[src/rtl/alu_multicycle.sv]
// alu_multicycle: multi-cycle ALU fed by the register file accumulator (operand_a)
// and X/Y data_out (operand_b).
// - Single-cycle ops finish in one cycle.
// - MUL is a shift-add multiplier that takes WIDTH EXEC cycles.
// - DIV/MOD use a restoring divider that takes WIDTH EXEC cycles. It exists only
//   when the macro ALU_DIV_EN is defined; otherwise opcodes 9/A are treated as illegal.
// - result/save_acc drive the register file's data_in_acc_alu / signal_save_after_alu.
module alu_multicycle #(
    parameter int WIDTH    = 16,
    parameter int OPCODE_W = 4
) (
    input  logic                clk,
    input  logic                rst,
    input  logic                start,
    input  logic [OPCODE_W-1:0] opcode,
    input  logic [WIDTH-1:0]    operand_a,
    input  logic [WIDTH-1:0]    operand_b,
    output logic                busy,
    output logic                done,
    output logic                save_acc,
    output logic [WIDTH-1:0]    result,
    output logic [3:0]          flags,
    output logic                illegal_op
);

    localparam int MSB   = WIDTH - 1;
    localparam int CNT_W = (WIDTH > 1) ? $clog2(WIDTH) : 1;

    localparam logic [OPCODE_W-1:0] OP_ADD = OPCODE_W'(4'h0);
    localparam logic [OPCODE_W-1:0] OP_SUB = OPCODE_W'(4'h1);
    localparam logic [OPCODE_W-1:0] OP_AND = OPCODE_W'(4'h2);
    localparam logic [OPCODE_W-1:0] OP_OR  = OPCODE_W'(4'h3);
    localparam logic [OPCODE_W-1:0] OP_XOR = OPCODE_W'(4'h4);
    localparam logic [OPCODE_W-1:0] OP_NOT = OPCODE_W'(4'h5);
    localparam logic [OPCODE_W-1:0] OP_SHL = OPCODE_W'(4'h6);
    localparam logic [OPCODE_W-1:0] OP_SHR = OPCODE_W'(4'h7);
    localparam logic [OPCODE_W-1:0] OP_MUL = OPCODE_W'(4'h8);
    localparam logic [OPCODE_W-1:0] OP_DIV = OPCODE_W'(4'h9);
    localparam logic [OPCODE_W-1:0] OP_MOD = OPCODE_W'(4'hA);
    localparam logic [OPCODE_W-1:0] OP_CMP = OPCODE_W'(4'hB);

    typedef enum logic [1:0] {S_IDLE, S_EXEC, S_DONE} state_t;
    typedef enum logic [1:0] {IT_MUL, IT_DIV, IT_MOD} iter_t;

    state_t             state_q, state_d;
    iter_t              iter_q;
    logic [CNT_W-1:0]   cnt_q;
    logic [WIDTH-1:0]   b_q;
    logic [WIDTH-1:0]   hi_q;   // MUL: upper partial product; DIV/MOD: remainder
    logic [WIDTH-1:0]   lo_q;   // MUL: multiplier/low product; DIV/MOD: dividend/quotient

    // Single-cycle decode and compute, taken straight from the ports at start
    logic [WIDTH:0]     add_w, sub_w;
    logic               add_v, sub_v;
    logic [WIDTH-1:0]   sc_res;
    logic               sc_c, sc_v, sc_save, sc_illegal, sc_iter;
    logic [3:0]         sc_flags;

    // Iteration step for the multi-cycle ops
    logic [WIDTH:0]     mul_sum;
    logic [WIDTH-1:0]   mul_hi_d, mul_lo_d;
    logic [WIDTH-1:0]   div_rem_d, div_quo_d;
    logic [WIDTH-1:0]   step_hi, step_lo, it_res;
    logic               it_c;

    assign add_w = {1'b0, operand_a} + {1'b0, operand_b};
    assign sub_w = {1'b0, operand_a} - {1'b0, operand_b};
    assign add_v = (operand_a[MSB] == operand_b[MSB]) && (add_w[MSB] != operand_a[MSB]);
    assign sub_v = (operand_a[MSB] != operand_b[MSB]) && (sub_w[MSB] != operand_a[MSB]);

    assign busy = (state_q != S_IDLE);

    // Decode the launched opcode: single-cycle value/flags or hand-off to EXEC
    always_comb begin
        // NOTE: every always_comb output gets a default first so no path infers a latch.
        sc_res     = '0;
        sc_c       = 1'b0;
        sc_v       = 1'b0;
        sc_save    = 1'b1;
        sc_illegal = 1'b0;
        sc_iter    = 1'b0;
        case (opcode)
            OP_ADD: begin
                sc_res = add_w[MSB:0];
                sc_c   = add_w[WIDTH];
                sc_v   = add_v;
            end
            OP_SUB: begin
                sc_res = sub_w[MSB:0];
                sc_c   = sub_w[WIDTH];
                sc_v   = sub_v;
            end
            OP_AND: sc_res = operand_a & operand_b;
            OP_OR:  sc_res = operand_a | operand_b;
            OP_XOR: sc_res = operand_a ^ operand_b;
            OP_NOT: sc_res = ~operand_a;
            OP_SHL: begin
                sc_res = {operand_a[MSB-1:0], 1'b0};
                sc_c   = operand_a[MSB];
            end
            OP_SHR: begin
                sc_res = {1'b0, operand_a[MSB:1]};
                sc_c   = operand_a[0];
            end
            OP_MUL: sc_iter = 1'b1;
            OP_CMP: begin
                // Difference only feeds the flags; result is left alone.
                sc_res  = sub_w[MSB:0];
                sc_c    = sub_w[WIDTH];
                sc_v    = sub_v;
                sc_save = 1'b0;
            end
`ifdef ALU_DIV_EN
            OP_DIV: begin
                if (operand_b == '0) begin
                    sc_res = '1;
                    sc_v   = 1'b1;
                end else begin
                    sc_iter = 1'b1;
                end
            end
            OP_MOD: begin
                if (operand_b == '0) begin
                    sc_res = operand_a;
                    sc_v   = 1'b1;
                end else begin
                    sc_iter = 1'b1;
                end
            end
`endif
            default: begin
                sc_illegal = 1'b1;
                sc_save    = 1'b0;
            end
        endcase
        sc_flags = {(sc_res == '0), sc_res[MSB], sc_c, sc_v};
    end

    // Shift-add multiplier step: add multiplicand when the current multiplier bit is set, shift right
    always_comb begin
        mul_sum  = {1'b0, hi_q} + (lo_q[0] ? {1'b0, b_q} : '0);
        mul_hi_d = mul_sum[WIDTH:1];
        mul_lo_d = {mul_sum[0], lo_q[MSB:1]};
    end

`ifdef ALU_DIV_EN
    logic [WIDTH:0] div_shift, div_diff;

    // Restoring divider step: shift in the next dividend bit, subtract if it fits
    always_comb begin
        div_shift = {hi_q, lo_q[MSB]};
        div_diff  = div_shift - {1'b0, b_q};
        div_rem_d = div_diff[WIDTH] ? div_shift[MSB:0] : div_diff[MSB:0];
        div_quo_d = {lo_q[MSB-1:0], ~div_diff[WIDTH]};
    end
`else
    assign div_rem_d = '0;
    assign div_quo_d = '0;
`endif

    // Select the active iterative op's next state and its final value
    always_comb begin
        step_hi = mul_hi_d;
        step_lo = mul_lo_d;
        it_res  = mul_lo_d;
        it_c    = (mul_hi_d != '0);
        if (iter_q != IT_MUL) begin
            step_hi = div_rem_d;
            step_lo = div_quo_d;
            it_res  = (iter_q == IT_DIV) ? div_quo_d : div_rem_d;
            it_c    = 1'b0;
        end
    end

    // FSM state register
    always_ff @(posedge clk) begin
        // NOTE: sequential state uses non-blocking assignments so every register samples pre-edge values.
        if (rst) state_q <= S_IDLE;
        else     state_q <= state_d;
    end

    // FSM next-state: IDLE launches, EXEC iterates until the counter hits zero, DONE lasts one cycle
    always_comb begin
        state_d = state_q;
        case (state_q)
            S_IDLE: if (start) state_d = sc_iter ? S_EXEC : S_DONE;
            S_EXEC: if (cnt_q == '0) state_d = S_DONE;
            S_DONE: state_d = S_IDLE;
            default: state_d = S_IDLE;
        endcase
    end

    // Datapath: capture operands, iterate, and register result/flags/pulses on entry to DONE
    always_ff @(posedge clk) begin
        if (rst) begin
            iter_q     <= IT_MUL;
            cnt_q      <= '0;
            b_q        <= '0;
            hi_q       <= '0;
            lo_q       <= '0;
            result     <= '0;
            flags      <= '0;
            done       <= 1'b0;
            save_acc   <= 1'b0;
            illegal_op <= 1'b0;
        end else begin
            done       <= 1'b0;
            save_acc   <= 1'b0;
            illegal_op <= 1'b0;
            case (state_q)
                S_IDLE: begin
                    if (start) begin
                        if (sc_iter) begin
                            iter_q <= (opcode == OP_DIV) ? IT_DIV :
                                      (opcode == OP_MOD) ? IT_MOD : IT_MUL;
                            cnt_q  <= CNT_W'(WIDTH - 1);
                            b_q    <= operand_b;
                            hi_q   <= '0;
                            lo_q   <= operand_a;
                        end else begin
                            done       <= 1'b1;
                            save_acc   <= sc_save;
                            illegal_op <= sc_illegal;
                            if (sc_save)     result <= sc_res;
                            if (!sc_illegal) flags  <= sc_flags;
                        end
                    end
                end
                S_EXEC: begin
                    hi_q  <= step_hi;
                    lo_q  <= step_lo;
                    cnt_q <= cnt_q - CNT_W'(1);
                    if (cnt_q == '0) begin
                        done     <= 1'b1;
                        save_acc <= 1'b1;
                        result   <= it_res;
                        flags    <= {(it_res == '0), it_res[MSB], it_c, 1'b0};
                    end
                end
                default: ;
            endcase
        end
    end

endmodule

[config.mk]
export PLATFORM = asap7
export DESIGN_NAME = alu_multicycle
export DESIGN_NICKNAME = d
export VERILOG_FILES = /design/src/rtl/alu_multicycle.sv
export SDC_FILE = /design/constraint.sdc
export NUM_CORES = 1
export LEC_CHECK = 0
export ABC_AREA = 1
export BUFFER_PORTS_ARGS = -buffer_cell BUFx2_ASAP7_75t_R
export CELL_PAD_IN_SITES_DETAIL_PLACEMENT = 1
export CELL_PAD_IN_SITES_GLOBAL_PLACEMENT = 2
export CORE_UTILIZATION = 34
export CORNER = BC
export CTS_CLUSTER_DIAMETER = 10
export DETAILED_ROUTE_END_ITERATION = 12
export PLACE_DENSITY_LB_ADDON = 0.1
export SLEW_MARGIN = 25
export SYNTH_ARGS = -nofsm -noshare
export SYNTH_HDL_FRONTEND = slang
export SYNTH_SLANG_ARGS = --single-unit
[constraint.sdc]
# times in ps, capacitances in fF
create_clock -name clk -period 400 [get_ports clk]
set_input_delay 40 -clock clk [delete_from_list [all_inputs] [get_ports clk]]
set_output_delay 40 -clock clk [all_outputs]
set_load 5 [all_outputs]
==> reports/results.ini, run 1 <==
[yosys]
yosysUniqueCellTypes = 45
yosysTopAreaCellShare = 0.194
synth_ff_type = DFFHQNx1
async_flop_share = 0
netlist_top_cells_area = DFFHQNx1 (19%), NOR2x1 (9.1%), AOI21x1 (8.1%), NAND2x1 (7.9%), AO21x1 (6.3%)
syn_area_sq_um = 118
synth_common_cells = INVx1 (164), NOR2x1 (123), NAND2x1 (107)
synth_seq_cells = 79
seq_area_frac_synth = 0.194
synth_most_common_cell = INVx1
yosys_warnings = 1
synth_top_cell_by_area = DFFHQNx1
synth_nets = 1133
synth_area_per_cell_sq_um = 0.109
synthCells = 1091

[sta]
fin_skew_ps = 3.61
worst_pin_slew_ps = 155
period_needed_ps = 299
setup_tns_ps = 0
finalHoldViolations = 0
finalMaxSlewViolations = 0
rsz0062_at_grt = false
min_period_over_period = 0.746
relSlewSlack = 0.515
whs_ps = 11.5
max_freq_mhz = 3350
setup_viol = 0

[worst_setup_path]
critPathArrivalTime_ps = 336
max_stage_delay_ps = 51
critical_path_class = flop to flop
critical_path_buf_inv_count = 2
worstReg2RegStart = lo_q[0]
worstPathRequired_ps = 437
critPathMaxFanout = 10
r2r-end = flags[1]
end_kind = flop
cp-start-kind = flop
path_delay_family = simple AND/OR/NAND/NOR gates
cp_cell_sequence = BUFx3 -> NOR2x1 -> XOR2x2 -> INVx1 -> NAND2x1 -> NOR2x1 -> NAND3x1 -> NAND2x2 -> XNOR2x1 -> NAND3x1 -> NOR2x1 -> NAND3x1 -> OAI21x1 -> AOI21x1
slowest_stage = DFFHQNx1
reg2reg_setup_slack_ps = 101
reg2reg_depth = 14

[route]
wl_m2_um = 1410
drc = 0
routed_wl_um = 3250
routed-wl-m4_um = 111
vias_per_cell = 7.23
wire_per_inst_um = 2.54
num_vias = 9229
wl_m3_um = 1660
ant_nets = 0
first_pass_iters = 4
drtIter0Drc = 150

[grt]
grt_pass1_vias = 8912
grt_pass1_wl_um = 4930
grt_max_degree = 47
track_usage = 0.0923
grt_overflow = 0

[floorplanning]
num_rows = 68
die_h_um = 20.7
io_pins = 63
core_sq_um = 342
initial_core_util = 0.346
die_area_sq_um = 427
die_w_um = 20.7

[cts]
cts_root_buf = BUFx4
path_clk_slew_ps = 21
cts.htree.levels = 3
cts_sinks = 79
postCtsSetupBuffers = 0
cts_resized = 0
hold_buffers = 0
cts_made_buffers = 9
cts_tree = built
clockBufferDepth = 2
clock_latency_ps = 50

[pwr]
p_leak_uw = 0.0825
irDropWorstVdd_mv = 2.03
power.density_nw_per_um2 = 6900

[placement]
place_area_sq_um = 124
dp.cells = 1260
gp_congestion = 0.580
place_hpwl_um = 2630
io_buffer_count = 62

[worst_hold_path]
hold_path_startpoint = operand_b[14]
hold_path.class = input port to flop
holdPathStages = 2
worstHoldEndpoint = b_q[14]

[job]
maxCapViolCount = 0

[cells_and_area]
drive_above_1_share = 0.281
fin_util = 0.370
final_cell_area_sq_um = 127
area_growth_pct = 6.84
layout.cells.non_filler = 1277
antenna_cells = 0
nets = 1178

[status]
status = completed

## cell families (layout without fill, tap and decap cells)
logic type                 count (synthesis)  after routing  share of synthesized area
xor gates and xnor gates                  35             35                     0.0479
and+or+nand+nor                          400            400                      0.320
adders and majority gates                  5              5                    0.00739
DFF                                       79             79                      0.194
AOI/OAI and AO/OA                        353            353                      0.332
buffers and inverters                    219            269                     0.0976
## registers in the layout, indices dropped and copies added (netlist names)
signal,flops
hi_q,16
save_acc,1
b_q,16
cnt_q,4
iter_q,2
state_q,2
done,1
result,16
flags,4
illegal_op,1
lo_q,16
## per-layer routing
metal,up-vias,global-route usage,part of all wire
M3,285,0.196,0.51
M1,3692,-,-
M5,0,0.0186,0.020
M4,61,0.0103,0.034
M2,5191,0.219,0.43
M7,-,0,0
M6,0,0,0
## stage by stage
step | total power, uW | worst slack (ps)
after detailed placement | 653 | 88.1
after global placement | 654 | 96.2
after global routing | 904 | 89.2
final | 873 | 101
after CTS | 880 | 101
after floorplan | 596 | 100
## cell usage in the layout, fill, tap and decap left out, drive strengths merged, types with 4 or more instances in the layout
cell / count
OAI21: 50
NOR3: 10
OA211: 20
XOR2: 28
AO32: 23
NAND2: 117
NAND3: 12
OR2: 8
AOI21: 82
AOI22: 7
AO221: 16
AO21: 85
DFFHQN: 79
AND2: 79
AOI211: 4
NOR2: 131
BUF: 83
AOI221: 6
XNOR2: 7
OR4: 6
INV: 186
OA21: 57
AND3: 30
## report_power, final
| group | internal, uW | switching, uW |
|---|---|---|
| combinational | 121 | 196 |
| sequential | 315 | 7.30 |
| clock | 112 | 122 |
## layout make-up
type,instances,area (sq um)
clock inverter,5,0.437
tap,136,3.97
multi-input combinational,793,83.8
inverter,181,8.24
clock buffer,11,1.59
timing repair buffer,72,5.44
sequential,79,23.0
fill,2223,215
## worst max-delay path by stage
stage / start / end / slack (ps) / depth (start not counted)
floorplan: lo_q[0] / flags[1] / 100 / 16
global route: lo_q[0] / flags[1] / 89 / 14
global placement: opcode[2] / flags[3] / 96 / 13
finish: lo_q[0] / flags[1] / 101 / 14
CTS: lo_q[0] / flags[1] / 101 / 14
detailed placement: opcode[2] / flags[3] / 88 / 13
## worst register-to-register path, delay by kind of cell, from the launching register on
kind	cells	stage delay, ps
compound gates	2	19
flops	1	51
buf+inv	2	41
xor+xnor	2	52
simple gates	8	125
Note: power is estimated with default switching activity, not from simulation.
==> run 2: changes to the inputs <==
clock period = 280 ps   (was 400 ps; I/O delays follow)
==> run 2 against run 1 <==
Net effect:
- the run now ends with negative setup slack unresolved
- combinational power is 51% higher
- sequential cell count stayed put
- via count up 3.5%
- worst hold slack worse by 8.4 ps
- sequential power up 43%
- non-clock buffer count up 69
- register-to-register slack worse by 100 ps
- sequential share of layout area fell by 1.0 points
- maximum frequency grew 5.8%
- setup slack worse by 100 ps
- total power up 48%
- critical path type unchanged
- critical endpoint unchanged
- largest power group is now combinational logic
- highest routed layer unchanged
==> reports/results.ini, run 2 (same netlist as run 1, synthesis figures left out) <==
[placement]
io_buffer_count = 62  ; unchanged
place_hpwl_um = 2730  ; +4.0%
dp.cells = 1313  ; +4.2%
pre_cts_ws_ps = -1.71  ; -89.9 ps
gp_congestion = 0.560  ; -3.5%

[pwr]
power_uw = 1290  ; +48%
pwr-share-clk = 0.270  ; +0.002
p_int_uw = 831  ; +52%
irDropWorstVdd_mv = 4.83  ; +140%
sequentialPowerShare = 0.357  ; -0.012
switching_share = 0.355  ; -0.0174
p_leak_uw = 0.0916  ; +11%
power_frac_comb = 0.373  ; +0.009
power.density_nw_per_um2 = 9610  ; +39%
switchingPower_uw = 458  ; +41%

[sta]
fin_skew_ps = 3.73  ; +0.121 ps
finalMaxSlewViolations = 0  ; unchanged
max_freq_mhz = 3540  ; +5.8%
min_period_over_period = 1.01  ; +0.262
setup_slack_ps = -2.26  ; -104 ps
relSlewSlack = 0.711  ; +0.196
rsz0062_at_grt = true
finalHoldViolations = 0  ; unchanged
worst_pin_slew_ps = 92.4  ; -62.8 ps
setup_viol = 1  ; +1
period_needed_ps = 282  ; -16.3 ps

[worst_hold_path]
holdPathStages = 3  ; +1
hold_path.class = input port to flop

[floorplanning]
initial_core_util = 0.346  ; unchanged
die_h_um = 20.7  ; unchanged
die_w_um = 20.7  ; unchanged
num_rows = 68  ; unchanged
io_pins = 63  ; unchanged
core_sq_um = 342  ; unchanged
die_area_sq_um = 427  ; unchanged

[worst_setup_path]
cp-endpoint = flags[1]
r2r-end = flags[1]
worstPathRequired_ps = 316  ; -122 ps
cp-startpoint = lo_q[0]
reg2reg_depth = 16  ; +2
critPathMaxFanout = 7  ; -3
cp-start-kind = flop
reg2reg_setup_slack_ps = -2  ; -104 ps
worstReg2RegStart = lo_q[0]
critPathArrivalTime_ps = 318  ; -18 ps
end_kind = flop
critical_path_class = flop to flop

[status]
violations = negative setup slack
status = complete, but fails checks

[grt]
track_usage = 0.0936  ; +0.00125
grt_max_degree = 33  ; -30%
grt_pass1_wl_um = 5020  ; +1.9%
grt_pass1_vias = 9157  ; +2.7%
grt_overflow = 0  ; unchanged

[route]
first_pass_iters = 4  ; unchanged
drc = 0  ; unchanged
drtIter0Drc = 99  ; -34%
ant_nets = 0  ; unchanged
wire_per_inst_um = 2.44  ; -4.0%
vias_per_cell = 7.09  ; -1.8%
num_vias = 9548  ; +3.5%
routed_wl_um = 3290  ; +1.2%

[cts]
cts.htree.levels = 3  ; unchanged
cts_sinks = 79  ; unchanged
cts_root_buf = BUFx4
cts_made_buffers = 9  ; unchanged
clockBufferDepth = 2  ; unchanged
clock_latency_ps = 49  ; about the same
cts_tree = built
path_clk_slew_ps = 20  ; -2 ps

[cells_and_area]
nets = 1247  ; +5.9%
layout.cells.non_filler = 1346  ; +5.4%
final_cell_mix = INVx1 (163), NOR2x1 (118), NAND2x1 (104)
final_common_cell = INVx1
drive_above_1_share = 0.332  ; +0.0509
area_growth_pct = 13.2
multiInputGateArea_sq_um = 84.5  ; +0.73%
fillerInstances = 2292  ; +3.1%
antenna_cells = 0  ; unchanged
ff_latch_area_sq_um = 23.1  ; about the same

[job]
maxCapViolCount = 0  ; unchanged

## run 2: routing by layer
metal  up-vias  wire (um)  track usage
M2        5355       1410        0.219
M7           -          0            0
M6           0          0            0
M3         298       1680        0.203
M4          66        130       0.0104
M5           0         60       0.0172
M1        3829          -            -
## run 2: repair_timing
| item | 4_1_cts | 5_1_grt |
|---|---|---|
| pin swaps | 14 | 7 |
| hold endpoints to repair | 4 | 0 |
| setup buffers | 11 | 2 |
| gates cloned | 0 | 0 |
| endpoints found under the setup margin | 1 | 3 |
| hold buffers | 4 | 0 |
| resized for setup | 9 | 5 |
## run 2: power groups by stage
| stage | Combinational [uW] | Clock (uW) | Sequential [uW] |
|---|---|---|---|
| final | 481 | 348 | 460 |
| after global routing | 506 | 364 | 461 |
| after CTS | 485 | 353 | 460 |
| after detailed placement | 476 | 0 | 478 |
| after global placement | 475 | 0 | 478 |
| after floorplan | 375 | 0 | 476 |
## run 2: worst max-delay path, stage by stage (launching register included)
cell      delay, ps
DFFHQNx2         44
BUFx6f           19
BUFx12f          16
BUFx6f           13
OAI21x1          11
AND2x2           18
AOI21x1          14
OAI21x1          17
BUFx3            16
AOI21x1           7
NOR2x1           14
NOR3x1           16
NAND3x1          13
NOR2x1           12
NAND3x1          16
OAI21x1           9
AOI21x1           9
## run 2: layout make-up
cell class / count / area share
Tap cell: 136 / 0.0296
Sequential cell: 79 / 0.172
Clock inverter: 3 / 0.00163
Clock buffer: 13 / 0.0145
Multi-Input combinational cell: 793 / 0.630
Inverter: 181 / 0.0615
Timing Repair Buffer: 141 / 0.0909
## run 2: worst min-delay path by stage
| stage | startpoint | to | slack (ps) |
|---|---|---|---|
| after floorplan | start | illegal_op | 28 |
| after global placement | b_q[15] | b_q[15] | 37 |
| after detailed placement | b_q[15] | b_q[15] | 37 |
| after CTS | operand_b[15] | b_q[15] | 1 |
| after global routing | operand_b[15] | b_q[15] | 0.5 |
| final | operand_b[15] | b_q[15] | 3 |
## run 2: through the flow
stage	instance area [sq um]	utilization	setup TNS [ps]	hold slack (ps)
2_1_floorplan	119	-	-10.1	28.0
3_3_place_gp	130	0.379	0	36.8
3_5_place_dp	130	0.379	-1.71	36.9
4_1_cts	134	0.391	-1.49	1.06
5_1_grt	134	0.392	-16.4	0.460
6_report	134	0.392	-2.26	3.07
==> run 3: changes to the inputs <==
clock period = 335 ps   (was 280 ps; I/O delays follow)
==> run 3 against run 2 <==
Net effect:
- the flow now finishes without violations
- critical path depth shrank 2
- via count shrank 3.3%
- core utilization shrank 2.1 points
- critical path type unchanged
- largest cell class unchanged
==> reports/results.ini, run 3 (same netlist as run 1, synthesis figures left out) <==
[status]
status = completed

[sta]
worst_pin_slew_ps = 95.1  ; +2.79 ps
finalMaxSlewViolations = 0  ; unchanged
period_needed_ps = 295  ; +12.4 ps
fin_skew_ps = 3.56  ; -0.174 ps
finalHoldViolations = 0  ; unchanged
relSlewSlack = 0.703  ; -0.00872
rsz0062_at_grt = false
max_freq_mhz = 3390  ; -4.2%
setup_tns_ps = 0  ; +2.26 ps
setup_viol = 0  ; -1
setup_slack_ps = 40.3  ; +42.6 ps
min_period_over_period = 0.880  ; -0.128

[cells_and_area]
drive_above_1_share = 0.286  ; -0.0465
fin_util = 0.371  ; -0.0211
final_cell_mix = INVx1 (164), NOR2x1 (123), NAND2x1 (107)
antenna_cells = 0  ; unchanged
area_growth_pct = 7.09
final_common_cell = INVx1
nets = 1185  ; -5.0%

[cts]
cts_made_buffers = 9  ; unchanged
cts.htree.levels = 3  ; unchanged
clockBufferDepth = 2  ; unchanged
clock_latency_ps = 49  ; about the same
cts_root_buf = BUFx4
cts_tree = built
cts_resized = 0  ; -9
hold_buffers = 1  ; -3
cts_sinks = 79  ; unchanged
path_clk_slew_ps = 19  ; about the same
postCtsSetupBuffers = 0  ; -11

[route]
routed_wl_um = 3260  ; -0.88%
drtIter0Drc = 150  ; +52%
wire_per_inst_um = 2.54  ; +3.9%
ant_nets = 0  ; unchanged
vias_per_cell = 7.19  ; +1.4%
num_vias = 9237  ; -3.3%
drc = 0  ; unchanged
first_pass_iters = 4  ; unchanged

[placement]
pre_cts_ws_ps = 40.8  ; +42.5 ps
place_hpwl_um = 2670  ; -2.4%
io_buffer_count = 62  ; unchanged
gp_congestion = 0.572  ; +2.2%

[grt]
grt_max_degree = 53  ; +61%
track_usage = 0.0926  ; -0.000926
grt_pass1_vias = 8970  ; -2.0%
grt_overflow = 0  ; unchanged
grt_pass1_wl_um = 4950  ; -1.3%

[worst_setup_path]
cp_cell_sequence = BUFx3 -> NOR2x1 -> XOR2x2 -> INVx1 -> NAND2x1 -> NOR2x1 -> NAND3x1 -> NAND2x2 -> XNOR2x1 -> NAND3x1 -> NOR2x1 -> NAND3x1 -> OAI21x1 -> AOI21x1
end_kind = flop
worstPathRequired_ps = 372  ; +56 ps
critPathMaxFanout = 8  ; +1
critPathArrivalTime_ps = 331  ; +13 ps
path_delay_family = simple AND/OR/NAND/NOR gates
slowest_stage = DFFHQNx1
cp-start-kind = flop
max_stage_delay_ps = 52  ; +8 ps
reg2reg_setup_slack_ps = 40  ; +43 ps
critical_path_class = flop to flop
critical_path_buf_inv_count = 2  ; -2

[worst_hold_path]
hold_path.class = input port to flop

[floorplanning]
num_rows = 68  ; unchanged
core_sq_um = 342  ; unchanged
die_h_um = 20.7  ; unchanged
die_w_um = 20.7  ; unchanged
initial_core_util = 0.346  ; unchanged
io_pins = 63  ; unchanged
die_area_sq_um = 427  ; unchanged

[pwr]
irDropWorstVdd_mv = 2.10  ; -57%
power.density_nw_per_um2 = 7930  ; -18%
p_leak_uw = 0.0830  ; -9.4%

[job]
maxCapViolCount = 0  ; unchanged

[run 3: cell count changes in the layout (fill, tap and decap cells not counted), sizes merged]
cell / before / now
INV: 184 / 185
BUF: 154 / 91
[run 3: final cells by class]
cell class,instances,area [sq um]
fill,2250,215
multi-input combinational,793,83.8
clock inverter,4,0.321
inverter,181,8.24
clock buffer,12,1.39
timing repair buffer,79,6.05
sequential,79,23.0
tap,136,3.97
[run 3: power by group]
group / switching, uW / internal [uW]
clock network: 134 / 106
registers: 8.97 / 376
logic: 235 / 145
[run 3: worst paths after layout]
| check | cells after the start | endpoint | start |
|---|---|---|---|
| setup / recovery | 14 | flags[1] | lo_q[0] |
| hold / removal | 2 | b_q[14] | operand_b[14] |
| setup reg to reg | 14 | flags[1] | lo_q[0] |
| hold reg to reg | 1 | b_q[15] | b_q[15] |
[run 3: routing by layer]
metal | wire length, um | part of all wire | track usage
M7 | 0 | 0 | 0
M5 | 65 | 0.020 | 0.0177
M4 | 94 | 0.029 | 0.0112
M6 | 0 | 0 | 0
M3 | 1670 | 0.51 | 0.200
M2 | 1420 | 0.44 | 0.216
[run 3: through the flow]
step / hold WS (ps) / power, uW / instances / instance area (sq um)
final: 5.58 / 1010 / 1284 / 127
after global placement: 36.9 / 781 / 1267 / 125
after global routing: 1.61 / 1040 / 1284 / 127
after CTS: 2.14 / 1010 / 1284 / 127
after detailed placement: 37.5 / 781 / 1267 / 125
after floorplan: 33.5 / 712 / 1091 / 118
